## config.mk

```make
export PLATFORM = asap7
export DESIGN_NAME = sync_fifo_flags
export DESIGN_NICKNAME = d
export VERILOG_FILES = /design/src/rtl/sync_fifo_flags_pkg.sv /design/src/rtl/sync_fifo_flags_strobe_gen.sv /design/src/rtl/sync_fifo_flags.sv
export SDC_FILE = /design/constraint.sdc
export NUM_CORES = 1
export LEC_CHECK = 0
export ABC_AREA = 1
export BUFFER_PORTS_ARGS = -buffer_cell BUFx2_ASAP7_75t_R
export CORE_ASPECT_RATIO = 0.6
export CORE_MARGIN = 1
export CORE_UTILIZATION = 35
export CORNER = BC
export CTS_CLUSTER_DIAMETER = 5
export CTS_CLUSTER_SIZE = 20
export DETAILED_ROUTE_END_ITERATION = 10
export SLEW_MARGIN = 0
export SYNTH_ARGS = -nofsm -noshare
export SYNTH_HDL_FRONTEND = slang
export SYNTH_SLANG_ARGS = --single-unit
```

## constraint.sdc

```tcl
# times in ps, capacitances in fF
create_clock -name clock -period 310 [get_ports clock]
set_clock_uncertainty 5 [all_clocks]
set_input_delay 62 -clock clock [delete_from_list [all_inputs] [get_ports clock]]
set_output_delay 62 -clock clock [all_outputs]
set_load 1 [all_outputs]
```

## src/rtl/sync_fifo_flags_pkg.sv

```systemverilog
// Shared helpers for sync_fifo_flags: address-width derivation and parameter legality.
package sync_fifo_flags_pkg;

  // Pointer width for a given depth; at least one bit so tiny FIFOs still elaborate.
  function automatic int addr_width(input int depth);
    return (depth <= 2) ? 1 : $clog2(depth);
  endfunction

  // True when v is a power of two of at least 2.
  function automatic bit is_pow2(input int v);
    return (v >= 2) && ((v & (v - 1)) == 0);
  endfunction

  // Depth must let pointers wrap naturally, and both thresholds must be reachable counts.
  function automatic bit params_legal(input int depth, input int af_level, input int ae_level);
    return is_pow2(depth) &&
           (af_level >= 1) && (af_level <= depth) &&
           (ae_level >= 0) && (ae_level <= depth - 1);
  endfunction

endpackage

```

## src/rtl/sync_fifo_flags_strobe_gen.sv

```systemverilog
// Turns an access enable into a one-cycle request (edge mode) or passes it through (level mode).
module strobe_gen #(
  parameter bit EDGE_MODE = 1'b1
) (
  input  logic clock,
  input  logic reset_n,
  input  logic en,
  output logic req
);

  logic en_d;

  // Remember last cycle's enable; resetting to 1 stops an enable held through reset from firing.
  always_ff @(posedge clock or negedge reset_n) begin
    if (!reset_n) en_d <= 1'b1;
    else          en_d <= en;
  end

  assign req = en & (EDGE_MODE ? ~en_d : 1'b1);

endmodule

```

## src/rtl/sync_fifo_flags.sv

```systemverilog
// Single-clock first-word-fall-through FIFO with strobe modes, threshold flags,
// synchronous flush, sticky error flags and read/write pass-through when full.
module sync_fifo_flags
  import sync_fifo_flags_pkg::*;
#(
  parameter int DATA_WIDTH = 8,
  parameter int DEPTH      = 16,
  parameter bit EDGE_MODE  = 1'b1,
  parameter int AF_LEVEL   = DEPTH - 2,
  parameter int AE_LEVEL   = 2
) (
  input  logic                    clock,
  input  logic                    reset_n,
  input  logic                    flush,
  input  logic                    clear_err,
  input  logic                    write_en,
  input  logic                    read_en,
  input  logic [DATA_WIDTH-1:0]   data_in,
  output logic [DATA_WIDTH-1:0]   data_out,
  output logic [$clog2(DEPTH):0]  count,
  output logic                    full,
  output logic                    empty,
  output logic                    almost_full,
  output logic                    almost_empty,
  output logic                    overflow,
  output logic                    underflow
);

  localparam int ADDR_W = addr_width(DEPTH);
  localparam int CNT_W  = $clog2(DEPTH) + 1;

  if (!params_legal(DEPTH, AF_LEVEL, AE_LEVEL)) begin : g_illegal_params
    $error("sync_fifo_flags: illegal parameters DEPTH=%0d AF_LEVEL=%0d AE_LEVEL=%0d",
           DEPTH, AF_LEVEL, AE_LEVEL);
  end

  logic [DATA_WIDTH-1:0] mem [DEPTH];
  logic [ADDR_W-1:0]     wr_ptr;
  logic [ADDR_W-1:0]     rd_ptr;

  logic wr_req;
  logic rd_req;
  logic rd_ok;
  logic wr_ok;
  logic rd_acc;
  logic wr_acc;
  logic ovf_set;
  logic unf_set;

  strobe_gen #(.EDGE_MODE(EDGE_MODE)) u_wr_strobe (
    .clock   (clock),
    .reset_n (reset_n),
    .en      (write_en),
    .req     (wr_req)
  );

  strobe_gen #(.EDGE_MODE(EDGE_MODE)) u_rd_strobe (
    .clock   (clock),
    .reset_n (reset_n),
    .en      (read_en),
    .req     (rd_req)
  );

  // A read frees a slot in the same cycle, so a write into a full FIFO is legal alongside it.
  // Flush swallows both requests and keeps them from raising error flags.
  always_comb begin
    rd_ok   = rd_req & ~empty;
    wr_ok   = wr_req & (~full | rd_ok);
    rd_acc  = rd_ok & ~flush;
    wr_acc  = wr_ok & ~flush;
    ovf_set = wr_req & ~wr_ok & ~flush;
    unf_set = rd_req & empty & ~flush;
  end

  // Storage has no reset; only accepted writes touch it.
  always_ff @(posedge clock) begin
    if (wr_acc) mem[wr_ptr] <= data_in;
  end

  // Pointers and occupancy; flush wins over any accepted access.
  always_ff @(posedge clock or negedge reset_n) begin
    if (!reset_n) begin
      wr_ptr <= '0;
      rd_ptr <= '0;
      count  <= '0;
    end else if (flush) begin
      wr_ptr <= '0;
      rd_ptr <= '0;
      count  <= '0;
    end else begin
      if (wr_acc) wr_ptr <= wr_ptr + ADDR_W'(1);
      if (rd_acc) rd_ptr <= rd_ptr + ADDR_W'(1);
      case ({wr_acc, rd_acc})
        2'b10:   count <= count + CNT_W'(1);
        2'b01:   count <= count - CNT_W'(1);
        default: count <= count;
      endcase
    end
  end

  // Sticky error flags; a new offence in the same cycle beats clear_err.
  always_ff @(posedge clock or negedge reset_n) begin
    if (!reset_n) begin
      overflow  <= 1'b0;
      underflow <= 1'b0;
    end else begin
      if (ovf_set)        overflow <= 1'b1;
      else if (clear_err) overflow <= 1'b0;
      if (unf_set)        underflow <= 1'b1;
      else if (clear_err) underflow <= 1'b0;
    end
  end

  assign data_out     = mem[rd_ptr];
  assign full         = (count == CNT_W'(DEPTH));
  assign empty        = (count == '0);
  assign almost_full  = (count >= CNT_W'(AF_LEVEL));
  assign almost_empty = (count <= CNT_W'(AE_LEVEL));

endmodule

```

==> results of run 1 <==
power by group through the flow:
stage	Sequential [uW]	Combinational [uW]	Clock (uW)
after CTS	806	537	1100
after global routing	808	559	1130
final	806	538	1090
after floorplan	818	400	0
after global placement	826	496	0
after detailed placement	825	495	0
cell type report:
cell class / count / share of cell area, %
well taps: 100 / 2.38
inverters: 91 / 3.34
repair buffers: 71 / 6.17
clock buffers: 29 / 6.74
flip-flops and latches: 145 / 35.8
multi-input cells: 525 / 44.8
clock inverters: 3 / 0.179
tie cells: 17 / 0.608
kinds of logic (layout without fill, tap and decap cells):
| logic type | count (synthesis) | after routing | share of synthesized area, % |
|---|---|---|---|
| other cells | 1 | 17 | 0.0406 |
| buf+inv | 145 | 194 | 8.87 |
| xor+xnor | 3 | 3 | 0.446 |
| compound gates | 367 | 367 | 35.7 |
| fa+ha+maj | 2 | 2 | 0.379 |
| flops | 145 | 145 | 40.6 |
| simple gates | 153 | 153 | 14.0 |
final timing paths:
path	start	end	slack, ps	cells past startpoint
setup / recovery	rd_ptr[0]$_DFFE_PN0P_	data_out[6]	-2	9
hold / removal	reset_n	underflow$_DFFE_PN0P_	3	1
setup reg to reg	count[3]$_DFFE_PN0P_	mem[11][1]$_DFFE_PP_	17	7
hold reg to reg	mem[13][3]$_DFFE_PP_	mem[13][3]$_DFFE_PP_	38	2
max in group asynchronous	reset_n	u_wr_strobe.en_d$_DFF_PN1_	256	1
min in group clock	read_en	u_rd_strobe.en_d$_DFF_PN1_	10	2
state kept, by name, summed over array words and instances (netlist names):
name / flops
count: 5
mem: 128
overflow: 1
rd_ptr: 4
u_rd_strobe.en_d: 1
u_wr_strobe.en_d: 1
underflow: 1
wr_ptr: 4
metal layers:
layer  wire length [um]  vias to the layer above  share of wire (%)  track usage [%]
M1                    -                     2779                  -                -
M2                 1210                     4134                 49             22.4
M3                  999                      383                 41             12.4
M4                  205                       52                8.3             2.41
M5                   43                        2                1.7             1.80
M6                    1                        0              0.041                0
M7                    0                        -                  0                0
stage by stage:
stage	total power [uW]	setup WS (ps)	std cells	setup TNS (ps)	util, %
6_report	2440	-2.01	981	-11.8	40.1
5_1_grt	2500	-11.1	981	-82.0	40.1
4_1_cts	2440	-1.90	981	-8.14	40.0
3_5_place_dp	1320	15.3	931	0	36.1
3_3_place_gp	1320	16.3	931	0	36.1
2_1_floorplan	1220	2.29	832	0	-
worst max-delay path: cells and delay by family (launching register included):
| family | cells | cell delay, ps |
|---|---|---|
| AO/OA/AOI/OAI | 5 | 73 |
| buffers and inverters | 3 | 53 |
| flip-flops | 1 | 42 |
| AND/OR/NAND/NOR | 1 | 11 |
cells in the final DEF, fill, tap and decap left out, drive strengths merged, types with 3 or more instances in the layout:
cell,n
NOR2,16
AND2,5
AND3,7
AOI21,44
AO21,131
DFFHQN,128
NAND2,120
OAI21,147
INV,94
TIEHI,17
NAND3,3
OA21,41
DFFASRHQN,17
BUF,100
repair_timing:
item	CTS	global route
endpoints found under the setup margin	8	8
setup buffers	9	0
hold buffers	2	0
pin swaps	9	7
gates cloned	7	0
hold endpoints to repair	2	0
gates resized for setup	50	2
==> metrics.txt, run 1 <==
CP max-delay cell=DFFASRHQNx1; First DRT Iteration DRCs=152; nets@finish=884; Yosys top cell area share=34.6%; crit path kind=reg2out; footprint of the multi-input gates=54.8 um^2; GR Overflow Total=0; HP Class=in2async; global-route wire length before repair=3.67 mm; CTS tree=done; Clk pin slew, worst setup/hold paths=11 ps; Max VDD drop=6.50 mV; Num CTS Buffers=17; Clock Power Share=44.9%; sw power=651 uW; total of max-cap violations=0; pin count of the biggest net entering global routing=29; sequential share of the synthesized area=40.6%; Area contributors post-synth=DFFHQNx1, OAI21x1, AO21x1; GP Congestion=0.553; synth cell count leaders=OAI21x1, AO21x1, DFFHQNx1; Flop pwr share=33.1%; Vias=7350; critical path data required time=243 ps; worst hold slack=3.48 ps; Slew @ Worst Pin=189 ps; synth warn=1; Cell Chain, Critical Path=BUFx6f > BUFx6f > AO21x1 > AO21x1 > OA21x2 > AOI21x1 > OAI21x1 > NAND2x1 > BUFx2; Async S/R FF share, synth=11.7%; root buf cell=BUFx8; Clock Sinks=145; RSZ-0062 raised after global routing=yes; placed cell areas=110 um^2; drt pass-1 iters=3; DRC=0; Max Buffers Root-to-Sink=2; fin crit period=312 ps; H-Tree Depth=4; Synth Flop Type=DFFHQNx1; Tcrit/Tclk final=101%; vias per inst=7.49; clock latency on the worst-skew pair=60 ps; CP Launch Type=flip-flop; Pint=1790 uW; critical path peak fanout=17; outcome=finished with violations; switching portion of total power=26.7%; initial core utilization=35.3%; # setup viols final=8; post-synthesis cell count=816; Sequential Area=43.8 um^2; Avg Inst Size Synth=0.132 um^2; number of global-route vias before repair=6231; Fmax achieved=3.21 GHz; count leader, synth=OAI21x1; leak pwr=0.0836 uW; DIE AREA=385 um^2; HPWL after DPL=1.58 mm; row count=50; Slew Limit Fails=0; Worst EP arrival=245 ps; area grow syn2layout=13.5%; I/O pin cnt=33; Setup WS post-layout=-2.01 ps; Pwr Density=19900 mW/mm^2; Worst path max stage delay=42 ps; DRT Wirelength=2.46 mm; Netlist Area Pre-Place=108 um^2; Core ar.=305 um^2; Wirelength per Cell=2.51 um; Unique masters post-synth=25; Die H=15.6 um; failing checks=setup timing; number of fill cells=1492; diodes inserted=0; Setup crit end kind=output port; ANT nets after route=0; PortBufs=32; Tot GR Track Use=7.91%; die width=24.7 um; layout cell share with drive strength beyond 1=21.1%; FF+latch count, synth=145; top cell type by total area after synthesis=DFFHQNx1; Slew headroom=40.9%; combinational share of power=22.1%; Hold Violations, Final=0; Final Cell Area=122 um^2
No activity file was read; power rests on OpenSTA's default activity.
==> inputs of run 2 (changes only) <==
--- a/config.mk
+++ b/config.mk
@@ -5,7 +5,6 @@
 export SDC_FILE = /design/constraint.sdc
 export NUM_CORES = 1
 export LEC_CHECK = 0
-export ABC_AREA = 1
 export BUFFER_PORTS_ARGS = -buffer_cell BUFx2_ASAP7_75t_R
 export CORE_ASPECT_RATIO = 0.6
 export CORE_MARGIN = 1
==> metrics.txt, run 2 <==
layout cell share with drive strength beyond 1=39.2%; sw power=543 uW; Avg Inst Size Synth=0.129 um^2; GR Util M2=20.9%; Core ar.=299 um^2; row count=49; top cell type by total area after synthesis=DFFHQNx1; failing checks=setup timing; vias per inst=7.45; Clock Power Share=43.1%; RSZ-0062 raised after global routing=yes; CP Launch Type=flip-flop; biggest regs=mem x128, count x5; fin crit period=329 ps; HP Class=in2async; most common cell after layout, fill and taps aside=NAND2x1; initial core utilization=36.0%; Reg2Reg Setup Slack=38 ps; switching portion of total power=25.9%; critical path data required time=243 ps; Wirelength per Cell=2.43 um; nets@finish=884; Cell Chain, Critical Path=BUFx6f > BUFx12f > NAND2x1 > OA211x2 > OR3x1 > OA211x2 > AO21x1 > BUFx3; synth warn=1; PortBufs=32; Setup crit end kind=output port; clock latency on the worst-skew pair=60 ps; outcome=finished with violations; M3 wire length=942 um; Hold Violations, Final=0; H-Tree Depth=4; Clock Sinks=145; global-route wire length before repair=3.57 mm; Area contributors post-synth=DFFHQNx1, NAND2x1, OA21x2; diodes inserted=0; critical path peak fanout=7; Tot GR Track Use=7.59%; sequential share of the synthesized area=40.7%; leak pwr=0.0825 uW; Largest register FFs=128; number of global-route vias before repair=6290; First DRT Iteration DRCs=143; Top reg by flops=mem; Setup WS post-layout=-19.4 ps; Pwr Density=17800 mW/mm^2; HPWL after DPL=1.54 mm; busiest layer in global routing=M2; drt pass-1 iters=4; FF+latch count, synth=145; grt M4 use=2.79%; Flop pwr share=38.1%; DRT Wirelength=2.37 mm; synth cell count leaders=NAND2x1, OA21x2, DFFHQNx1; Max Buffers Root-to-Sink=2; M3 track demand over resource=12.1%; Final Cell Area=118 um^2; Unique masters post-synth=35; Fmax achieved=3.04 GHz; die width=24.6 um; combinational share of power=18.8%; Die H=15.6 um; crit path kind=reg2out; final core occ=39.5%; Slew @ Worst Pin=87.6 ps; Final TNS setup=-121 ps; Routed M4 length=201 um; root buf cell=BUFx8; Vias=7277; Tcrit/Tclk final=106%; DIE AREA=383 um^2; post-synthesis cell count=831; ANT nets after route=0; number of fill cells=1464; Clk pin slew, worst setup/hold paths=10 ps; # setup viols final=8; CP max-delay cell=DFFASRHQNx1; area grow syn2layout=9.71%; placed cell areas=109 um^2; Worst R2R End=count[3]$_DFFE_PN0P_; Max VDD drop=6.20 mV; count leader, synth=NAND2x1; GP Congestion=0.557; total of max-cap violations=0; dpl ws=26.1 ps; CTS tree=done; M2 Wirelength=1.18 mm; Worst EP arrival=262 ps; Crit path max-delay family=compound AO/OA/AOI/OAI gates; Pint=1560 uW; RR Startpoint=count[3]$_DFFE_PN0P_; CP Buf/Inv Count=3; Slew Limit Fails=0; Slew headroom=72.6%; Async S/R FF share, synth=11.7%; Synth Flop Type=DFFHQNx1; Register-to-Register Path Depth=10; I/O pin cnt=33; pin count of the biggest net entering global routing=33; DRC=0; GR Overflow Total=0; most used cell along the critical path=OA211x2; most frequent cells in the layout=NAND2x1, OA21x2, DFFHQNx1; Num CTS Buffers=17; Netlist Area Pre-Place=107 um^2; Yosys top cell area share=34.7%; Worst path max stage delay=45 ps
==> run 2: cell count changes in the layout (fill, tap and decap cells not counted), moves of 44 or more <==
cell,delta
AO21x1,-100
AOI21x1,-44
NAND2x1,+94
OA211x2,+58
OA21x2,+99
OAI21x1,-129
==> run 2: repair_timing <==
action                     in CTS  in global routing
setup buffers                   7                  0
setup endpoints to repair       8                  8
hold endpoints to repair        2                  0
gates cloned                    4                  0
gates resized for setup        29                  4
hold buffers                    2                  0
pin swaps                      11                 11
==> run 2: logic make-up after synthesis <==
kind of cell             share of synthesized area, %
AND/OR/NAND/NOR                                  23.1
flip-flops                                       40.7
AO/OA/AOI/OAI                                    25.1
other                                          0.0407
adder cells (fa/ha/maj)                         0.380
buffers and inverters                            10.3
XOR/XNOR                                        0.448
==> run 2: power groups by stage <==
| stage | Sequential [uW] | Combinational (uW) | Clock [uW] |
|---|---|---|---|
| 6_report | 800 | 395 | 904 |
| 5_1_grt | 803 | 412 | 936 |
| 4_1_cts | 801 | 394 | 911 |
| 3_5_place_dp | 818 | 366 | 0 |
| 3_3_place_gp | 819 | 366 | 0 |
| 2_1_floorplan | 814 | 312 | 0 |
==> run 2: cell type report <==
| class | instances | area, um^2 | share of cell area (%) |
|---|---|---|---|
| clock buffers | 22 | 6.15 | 5.22 |
| clock inverters | 8 | 0.642 | 0.544 |
| inverters | 75 | 3.37 | 2.86 |
| multi-input cells | 535 | 52.7 | 44.7 |
| flip-flops and latches | 145 | 43.8 | 37.1 |
| well taps | 98 | 2.86 | 2.42 |
| tie cells | 17 | 0.744 | 0.631 |
| repair buffers | 77 | 7.64 | 6.48 |
==> run 2: metal layers <==
layer  vias up  part of all wire [%]
M1        2818                     -
M7           -                     0
M6           0                     0
M5           0                   1.8
M3         326                    40
M4          46                   8.5
M2        4087                    50
==> run 2: stage by stage <==
| step | instances | total power (uW) | hold WS, ps |
|---|---|---|---|
| after floorplan | 847 | 1130 | 31.2 |
| after global placement | 934 | 1180 | 39.2 |
| after detailed placement | 934 | 1180 | 39.5 |
| after CTS | 977 | 2110 | 1.55 |
| after global routing | 977 | 2150 | 1.89 |
| final | 977 | 2100 | 2.76 |
==> run 2: worst max-delay path by stage <==
stage,cells past startpoint,startpoint,endpoint,slack (ps)
after floorplan,11,flush,count[3]$_DFFE_PN0P_,39
after global placement,10,flush,count[3]$_DFFE_PN0P_,27
after detailed placement,10,flush,count[3]$_DFFE_PN0P_,26
after CTS,8,rd_ptr[0]$_DFFE_PN0P_,data_out[2],-18
after global routing,8,rd_ptr[0]$_DFFE_PN0P_,data_out[2],-26
final,8,rd_ptr[0]$_DFFE_PN0P_,data_out[1],-19
==> inputs of run 3 (changes only) <==
--- a/config.mk
+++ b/config.mk
@@ -6,7 +6,6 @@
 export NUM_CORES = 1
 export LEC_CHECK = 0
 export BUFFER_PORTS_ARGS = -buffer_cell BUFx2_ASAP7_75t_R
-export CORE_ASPECT_RATIO = 0.6
 export CORE_MARGIN = 1
 export CORE_UTILIZATION = 35
 export CORNER = BC
==> metrics.txt, run 3 (same netlist as run 2, synthesis figures left out) <==
outcome=finished with violations; failing checks=setup timing; Slew headroom=68.7%; global-route wire length before repair=3.23 mm; critical path peak fanout=8; ANT nets after route=0; area grow syn2layout=10.4%; most common cell after layout, fill and taps aside=NAND2x1; M2 Wirelength=953 um; clock latency on the worst-skew pair=63 ps; Worst EP arrival=265 ps; Cell Chain, Critical Path=BUFx6f > BUFx6f > NAND2x1 > OA211x2 > OR3x1 > OA211x2 > AO21x1 > BUFx3; RSZ-0062 raised after global routing=yes; crit path kind=reg2out; fin crit period=332 ps; Routed M4 length=99 um; root buf cell=BUFx4; CTS tree=done; # setup viols final=8; Core ar.=302 um^2; WHS Path Cells=2; most frequent cells in the layout=NAND2x1, OA21x2, DFFHQNx1; Vias=7093; diodes inserted=0; initial core utilization=35.5%; DRC=0; Slew @ Worst Pin=100 ps; final core occ=39.2%; PortBufs=32; biggest regs=mem x128, count x5; Slew Limit Fails=0; nets@finish=886; Fmax achieved=3.01 GHz; vias per inst=7.02; pin count of the biggest net entering global routing=33; Largest register FFs=128; drt pass-1 iters=4; H-Tree Depth=4; Clk pin slew, worst setup/hold paths=13 ps; GR Overflow Total=0; total of max-cap violations=0; row count=64; Tcrit/Tclk final=107%; Clock Sinks=145; HP Class=in2reg; Die H=19.5 um; HPWL after DPL=1.32 mm; critical path data required time=243 ps; First DRT Iteration DRCs=120; Sequential Area=43.8 um^2; Top reg by flops=mem; CP Launch Type=flip-flop; layout cell share with drive strength beyond 1=39.5%; number of global-route vias before repair=6200; Num CTS Buffers=17; Pwr Density=16600 mW/mm^2; number of fill cells=1511; DRT Wirelength=2.11 mm; Worst path max stage delay=49 ps; Register-to-Register Path Depth=10; Max VDD drop=4.72 mV; footprint of the multi-input gates=52.7 um^2; Setup WS post-layout=-21.8 ps; CP max-delay cell=DFFASRHQNx1; Tot GR Track Use=6.57%; Wirelength per Cell=2.08 um; dpl ws=26.8 ps; M3 wire length=1.01 mm; DIE AREA=381 um^2; GP Congestion=0.541; I/O pin cnt=33; Hold Violations, Final=0; Setup crit end kind=output port; Max Buffers Root-to-Sink=2; leak pwr=0.0819 uW; die width=19.5 um
==> run 3: cell count changes in the layout (fill, tap and decap cells not counted), moves of 2 or more <==
cell and delta:
INVx3 -3, CKINVDCx5p33 +2, BUFx10 +16, BUFx6f +3
BUFx24 +2, INVx6 +2, BUFx16f -16, BUFx12 -2
BUFx3 -4, BUFx4f +2
==> run 3: final timing paths <==
check                                 startpoint                          to  slack (ps)
setup / recovery           rd_ptr[0]$_DFFE_PN0P_                 data_out[4]         -22
hold / removal                          write_en  u_wr_strobe.en_d$_DFF_PN1_           8
setup reg to reg            count[2]$_DFFE_PN0P_        count[3]$_DFFE_PN0P_          56
hold reg to reg             mem[11][4]$_DFFE_PP_        mem[11][4]$_DFFE_PP_          39
max in group asynchronous                reset_n  u_wr_strobe.en_d$_DFF_PN1_         253
min in group asynchronous                reset_n        overflow$_DFFE_PN0P_          13
==> run 3: area by class of cell <==
type                            instances  share of cell area [%]
Multi-Input combinational cell        535                    44.4
Sequential cell                       145                    36.9
Timing Repair Buffer                   79                    6.73
Clock buffer                           22                    3.93
Tap cell                              128                    3.15
Inverter                               75                    2.84
Clock inverter                         10                    1.39
Tie cell                               17                   0.627
==> run 3: repair_timing <==
item                                    in CTS  in global routing
setup buffers                                2                  4
endpoints found under the setup margin       8                  8
hold endpoints to repair                     5                  0
resized for setup                           17                 20
pin swaps                                    1                  6
hold buffers                                 3                  0
cloned                                       1                  6
==> run 3: power by group <==
group          total, uW  internal [uW]  switching, uW
Sequential           797            752           44.4
Combinational        399            229            170
Clock                771            448            323
==> run 3: per-layer routing <==
layer | track usage (%) | up-vias | part of all wire, %
M7 | 0 | - | 0
M6 | 0 | 0 | 0
M5 | 1.71 | 0 | 2.1
M4 | 1.40 | 48 | 4.7
M3 | 12.8 | 214 | 48
M2 | 16.1 | 4008 | 45
M1 | - | 2823 | -
==> run 3: critical path, delay by kind of cell (launching register included) <==
kind | cells | cell delay, ps
AND/OR/NAND/NOR | 2 | 27
AO/OA/AOI/OAI | 3 | 71
flip-flops | 1 | 49
buffers and inverters | 3 | 53
==> run 3: metrics by stage <==
step           cell area [um^2]  std cells  hold slack [ps]  TNS [ps]  total power (uW)
5_1_grt                     119       1011             5.33      -226              2020
6_report                    119       1011             7.72      -168              1970
3_3_place_gp                110        963             39.1         0              1180
2_1_floorplan               108        847             31.2         0              1130
3_5_place_dp                110        963             39.1         0              1180
4_1_cts                     117       1001             4.66      -166              1950
